[src/rtl/sat_cnt8.sv]
// 8-bit saturating up-counter with clear priority.
// Ports:
//   clk_i  - clock
//   rst_ni - asynchronous active-low reset, clears the count
//   inc_i  - increment request; ignored once the count is 8'hFF
//   clr_i  - synchronous clear; wins over a same-cycle increment
//   cnt_o  - current count
module sat_cnt8 (
  input  logic       clk_i,
  input  logic       rst_ni,
  input  logic       inc_i,
  input  logic       clr_i,
  output logic [7:0] cnt_o
);

  logic [7:0] cnt_d, cnt_q;

  always_comb begin
    cnt_d = cnt_q;
    if (clr_i) begin
      cnt_d = 8'h00;
    end else if (inc_i && (cnt_q != 8'hFF)) begin
      cnt_d = cnt_q + 8'd1;
    end
  end

  always_ff @(posedge clk_i or negedge rst_ni) begin
    if (!rst_ni) begin
      cnt_q <= 8'h00;
    end else begin
      cnt_q <= cnt_d;
    end
  end

  assign cnt_o = cnt_q;

endmodule

[config.mk]
export PLATFORM = asap7
export DESIGN_NAME = sat_cnt8
export DESIGN_NICKNAME = d
export VERILOG_FILES = /design/src/rtl/sat_cnt8.sv
export SDC_FILE = /design/constraint.sdc
export NUM_CORES = 1
export LEC_CHECK = 0
export BUFFER_PORTS_ARGS = -buffer_cell BUFx2_ASAP7_75t_R
export CAP_MARGIN = 20
export CORE_AREA = 1 1 5.1 5.3
export CORNER = BC
export DETAILED_ROUTE_END_ITERATION = 10
export DIE_AREA = 0 0 6.1 6.3
export GPL_TIMING_DRIVEN = 1
export PLACE_DENSITY = 0.74
export SLEW_MARGIN = 30
export SYNTH_ARGS = -nofsm -noshare
export SYNTH_HDL_FRONTEND = slang
export SYNTH_SLANG_ARGS = --single-unit
[constraint.sdc]
# times in ps, capacitances in fF
create_clock -name clk_i -period 270 [get_ports clk_i]
set_clock_uncertainty 20 [all_clocks]
set_input_delay 27 -clock clk_i [delete_from_list [all_inputs] [get_ports clk_i]]
set_output_delay 27 -clock clk_i [all_outputs]
set_load 0.5 [all_outputs]
==> flow_summary.yaml, run 1 <==
synth:
  synthTopCellsByCount: "INVx1, DFFASRHQNx1, AOI211x1, OA211x2, OR3x1"
  ys.flop_type: "DFFASRHQNx1"
  yosysSeqAreaShare: 0.454
  avgSynthCellArea_um2: 0.142
  yosysTopAreaCellShare: 0.454
  ys_warn_count: 1
  yosysMostFrequentCell: "INVx1"
  syn_inst: 47
  synth_area_um2: 6.68
  async_flop_share: 1.00
  ys_types: 22
  synth_area_leader_cell: "DFFASRHQNx1"
  synth_area_leaders: "DFFASRHQNx1, AOI211x1, INVx1, OA211x2, NOR3x2"
  synth_seq_cells: 8
clock_network:
  cts_setup_buffers: 0
  clock-root-buffer: "BUFx2"
  clk_latency_ps: 28
  cts_tree: "built"
  cts_buffer_depth: 2
  cts_buffers: 3
  cts_hold_buf: 5
  clk_pin_slew_ps: 12
  cts.sinks: 8
  htree_levels: 1
  cts-resized-gates: 0
timing:
  slew_headroom: 0.831
  slew_violations: 0
  hold_viol: 0
  worstMarginPinSlew_ps: 54.0
  grt_setup_unrepaired: "false"
  setup_viol: 0
  whs_ps: 0.818
  period_needed_ps: 184
  fin_crit_sh: 0.683
  setup_tns_ps: 0
  fmax_mhz: 5420
global_routing:
  grt_pass1_wl_um: 210
  use_m3: 0.0732
  grt_start_max_net_pins: 9
  grt_overflow: 0
  use_m2: 0.104
  busiest_layer: "M2"
  grt_pass1_vias: 468
  gr-usage-m4: 0.0298
  grt_usage: 0.0477
die:
  core.rowCount: 15
  die_x_um: 6.10
  ios: 12
  fp.coreArea_um2: 16.4
  die_area_um2: 38.4
  dieHeight_um: 6.30
  start_util: 0.407
layout:
  final_cells: 102
  seq_area_um2: 3.03
  fillerInstances: 86
  diodes: 0
  syn2layout_area_growth_pct: 37.1
  largest_register_ffs: 8
  multiInputGateArea_um2: 2.97
  finalInstanceArea_um2: 9.16
  drive_above_1_share: 0.389
  final_nets: 78
pwr:
  leakage_nw: 3.72
  seqPwrFrac: 0.418
  internal-power_mw: 0.0464
  irDropWorstVdd_uv: 2120
  switching_share: 0.334
  pwr-share-comb: 0.143
  p_switching_mw: 0.0233
  power_density_mw_per_mm2: 7610
  clkPwrFrac: 0.439
critical_path:
  crit_chain: "OR5x1, OA211x2, OR3x1, INVx2"
  reg2regPathDepth: 4
  critical_path.top_delay_family: "simple AND/OR/NAND/NOR gates"
  r2r_end: "cnt_o[1]"
  startpoint: "cnt_o[6]"
  reg2reg_from: "cnt_o[6]"
  crit_required_ps: 265
  critPathKind: "flop to flop"
  arrival_ps: 179
  slowest_delay_ps: 54
  ff2ff_setup_slack_ps: 86
  crit_buf_inv: 1
  critPathLaunchType: "flop"
  crit_slowest_cell: "DFFASRHQNx1"
  end_kind: "flop"
  critPathMaxFanout: 5
placement:
  dp_hpwl_um: 92
  place_inst: 94
  place_area_um2: 8.57
  portBuffers: 11
  gp_congestion: 0.466
min_path:
  hp-start: "clr_i"
  worstHoldEndpoint: "cnt_o[4]"
  hp-class: "input port to flop"
  min_path_cells: 3
drt:
  initialDrtViolationCount: 11
  final_antenna_net_count: 0
  drt-wirelength-per-cell_um: 1.22
  firstDrtPassIters: 2
  drt-total-wl_um: 124
  viasPerCell: 4.83
  post-route-drc-count: 0
  num_vias: 493
run:
  maxCapViolCount: 0
outcome:
  status: "finished clean"
[worst max path at each step]
stage	to	cells after the start
finish	cnt_o[1]	4
global route	cnt_o[1]	4
CTS	cnt_o[1]	4
detailed placement	cnt_o[1]	4
global placement	cnt_o[1]	4
floorplan	cnt_o[1]	4
[cell usage in the layout, fill, tap and decap left out]
master,Yosys,routed
AO21x1,2,2
OA21x2,1,1
XNOR2x1,1,1
TIEHIx1,1,8
OR3x1,3,3
AOI211x1,3,3
AOI21x1,1,1
INVx2,1,1
NAND2x1,1,1
INVx1,11,11
NOR2x1,2,2
OA211x2,3,3
AND2x2,1,1
OR4x1,1,1
OR5x1,1,1
OR2x2,1,1
DFFASRHQNx1,8,8
BUFx2,0,19
NOR3x2,1,1
AND4x2,1,1
AND3x1,1,1
OAI21x1,1,1
[layer usage]
metal,up-vias,wire (um)
M7,-,0
M6,0,0
M5,0,6
M4,9,12
M3,21,58
M2,267,46
M1,196,-
[power by group through the flow]
stage                     sequential [mW]  clock (mW)  combinational [mW]
final                              0.0291      0.0306             0.00995
after global routing               0.0292      0.0325              0.0106
after CTS                          0.0291      0.0306             0.00999
after detailed placement           0.0297           0             0.00840
after global placement             0.0297           0             0.00839
after floorplan                    0.0285           0             0.00609
[stage by stage]
stage / utilization / total power, mW / setup slack, ps
2_1_floorplan: - / 0.0346 / 94.8
3_3_place_gp: 0.523 / 0.0381 / 88.9
3_5_place_dp: 0.523 / 0.0381 / 88.2
4_1_cts: 0.558 / 0.0698 / 85.7
5_1_grt: 0.558 / 0.0723 / 81.1
6_report: 0.558 / 0.0696 / 85.5
[area by class of cell]
cell class,instances,share of cell area
tap,30,0.0955
timing repair buffer,16,0.127
multi-input combinational,25,0.325
inverter,12,0.0589
clock buffer,3,0.0239
sequential,8,0.331
tie,8,0.0382
[worst register-to-register path: cells and delay by family (launching register included)]
kind                   cells  stage delay, ps
AND/OR/NAND/NOR            2              66
flip-flops                 1              54
AO/OA/AOI/OAI              1              26
buffers and inverters      1               6
[cells by family after synthesis]
group                     synth area share
AOI/OAI and AO/OA                    0.207
xor gates and xnor gates            0.0262
buffers and inverters               0.0939
DFF                                  0.454
other                              0.00655
and+or+nand+nor                      0.212
Note: power is estimated with default switching activity, not from simulation.
==> inputs of run 2 (changes only) <==
Settings changed: ABC_AREA set to 1, PLACE_DENSITY 0.74 to 0.85.
Clock period 270 ps to 187 ps, I/O delays scaled along.
==> run 2 against run 1 <==
  * Setup slack lost 79 ps
  * Critical path depth grew 2
  * Clock power is 38% higher
  * Total power up 72%
  * Sequential share of layout area fell by 6.2 points
  * Largest power group is now registers
  * Synthesized area rose by 25%
  * Critical path type unchanged
  * Register-to-register slack lost 79 ps
==> flow_summary.yaml, run 2 <==
synth:
  syn_inst: 64
  avgSynthCellArea_um2: 0.131
  synth_seq_cells: 8
  synth_area_um2: 8.35
  ys_types: 18
  async_flop_share: 1.00
  yosysTopAreaCellShare: 0.363
  synthTopCellsByCount: "INVx1, NAND2x1, DFFASRHQNx1"
  ys.flop_type: "DFFASRHQNx1"
  synth_area_leader_cell: "DFFASRHQNx1"
  ys_warn_count: 1
  synth_area_leaders: "DFFASRHQNx1, NAND2x1, OAI21x1, NOR2x1, INVx1"
  yosysSeqAreaShare: 0.363
clock_network:
  cts_setup_buffers: 0
  cts.sinks: 8
  cts_buffers: 3
  clock-root-buffer: "BUFx2"
  cts_buffer_depth: 2
  clk_latency_ps: 27
  clk_pin_slew_ps: 11
  htree_levels: 1
  cts_tree: "built"
layout:
  final_common_cell: "BUFx2"
  drive_above_1_share: 0.351
  multiInputGateArea_um2: 4.74
  seq_area_um2: 3.03
  most-common-layout-cells: "BUFx2, INVx1, NAND2x1"
  fillerInstances: 91
  diodes: 0
  postLayoutCoreUtil: 0.687
  final_nets: 100
  largest_register_ffs: 8
  syn2layout_area_growth_pct: 34.9
timing:
  fin_crit_sh: 0.967
  period_needed_ps: 181
  setup_tns_ps: 0
  slew_violations: 0
  setup_viol: 0
  grt_setup_unrepaired: "false"
  fmax_mhz: 5530
  slew_headroom: 0.866
  worstMarginPinSlew_ps: 42.8
  hold_viol: 0
drt:
  firstDrtPassIters: 2
  drt-wirelength-per-cell_um: 1.22
  final_antenna_net_count: 0
  highest_layer: "M5"
  route.m4.wl_um: 18
  post-route-drc-count: 0
  num_vias: 631
  viasPerCell: 5.09
  drt-total-wl_um: 151
  wl_m3_um: 69
  routedLengthm2_um: 58
  initialDrtViolationCount: 17
pwr:
  finalPower_mw: 0.120
  irDropWorstVdd_uv: 2950
  power_density_mw_per_mm2: 10600
  leakage_nw: 5.23
die:
  die_area_um2: 38.4
  die_x_um: 6.10
  dieHeight_um: 6.30
  ios: 12
  core.rowCount: 15
  start_util: 0.509
  fp.coreArea_um2: 16.4
critical_path:
  critPathMaxFanout: 4
  critPathLaunchType: "flop"
  slowest_delay_ps: 53
  arrival_ps: 176
  crit_required_ps: 182
  end_kind: "flop"
  crit_chain: "NOR2x2, NAND2x2, OAI21x1, BUFx3, NAND3x1, NAND2x1"
  critPathKind: "flop to flop"
  crit_slowest_cell: "DFFASRHQNx1"
placement:
  gp_congestion: 0.499
  dp_hpwl_um: 126
  portBuffers: 11
run:
  maxCapViolCount: 0
global_routing:
  grt_pass1_vias: 600
  grt_overflow: 0
  grt_usage: 0.0544
  grt_start_max_net_pins: 10
  grt_pass1_wl_um: 261
min_path:
  hp-class: "input port to async pin"
outcome:
  status: "finished clean"
[run 2: cell types whose count changed after synthesis, moves of 2 or more]
cell	before	now
NAND2x1	1	11
NOR2x1	2	7
OAI21x1	1	6
AOI211x1	3	0
NOR2x2	0	3
OA211x2	3	0
AO21x1	2	0
AOI21x1	1	3
NAND2x2	0	2
NAND3x1	0	2
OR3x1	3	1
[run 2: repair_timing]
item / CTS / global route
hold buffers: 5 / 0
gates resized for setup: 0 / 0
hold endpoints to repair: 11 / 0
[run 2: critical path, delay by kind of cell (launching register included)]
| kind | cells | cell delay, ps |
|---|---|---|
| DFF | 1 | 53 |
| and+or+nand+nor | 4 | 46 |
| AOI/OAI and AO/OA | 1 | 25 |
| buffers and inverters | 1 | 23 |
[run 2: power breakdown]
group / internal (mW) / total, mW / leakage (nW) / switching [mW]
sequential: 0.0423 / 0.0458 / 0.824 / 0.00348
combinational: 0.0133 / 0.0317 / 4.28 / 0.0184
clock: 0.0215 / 0.0423 / 0.130 / 0.0208
total: 0.0770 / 0.120 / 5.23 / 0.0427
[run 2: per-stage QoR]
stage	cell area [um2]	instances	setup slack [ps]	hold WS, ps
finish	11.3	124	6.16	2.29
detailed placement	10.7	116	7.79	3.75
CTS	11.3	124	6.21	1.96
floorplan	8.66	71	6.61	-18.2
global placement	10.7	116	9.13	3.80
global route	11.3	124	0.717	3.36
[run 2: layer usage]
metal  global-route usage  up-vias
M7                      0        -
M6                      0        0
M5                 0.0261        0
M4                 0.0275        6
M3                 0.0919       29
M2                  0.126      345
M1                      -      251
[run 2: logic make-up (layout without fill, tap and decap cells)]
group / Yosys count / in the layout / synth area share
other: 1 / 8 / 0.00524
AO/OA/AOI/OAI: 12 / 12 / 0.178
XOR/XNOR: 1 / 1 / 0.0209
flip-flops: 8 / 8 / 0.363
AND/OR/NAND/NOR: 30 / 30 / 0.368
buffers and inverters: 12 / 35 / 0.0646
[run 2: layout make-up]
class,count,area share
multi-input combinational,43,0.420
tie,8,0.0310
tap,30,0.0776
clock buffer,3,0.0194
timing repair buffer,20,0.135
sequential,8,0.269
inverter,12,0.0479
[run 2: final timing paths]
| kind | endpoint | cells past startpoint | from | slack [ps] |
|---|---|---|---|---|
| setup / recovery | cnt_o[2] | 6 | cnt_o[2] | 6 |
| hold / removal | cnt_o[0] | 4 | rst_ni | 2 |
| setup reg to reg | cnt_o[2] | 6 | cnt_o[2] | 6 |
| hold reg to reg | cnt_o[7] | 1 | cnt_o[7] | 25 |
| max in group asynchronous | cnt_o[5] | 4 | rst_ni | 133 |
| min in group clk_i | cnt_o[3] | 4 | inc_i | 2 |
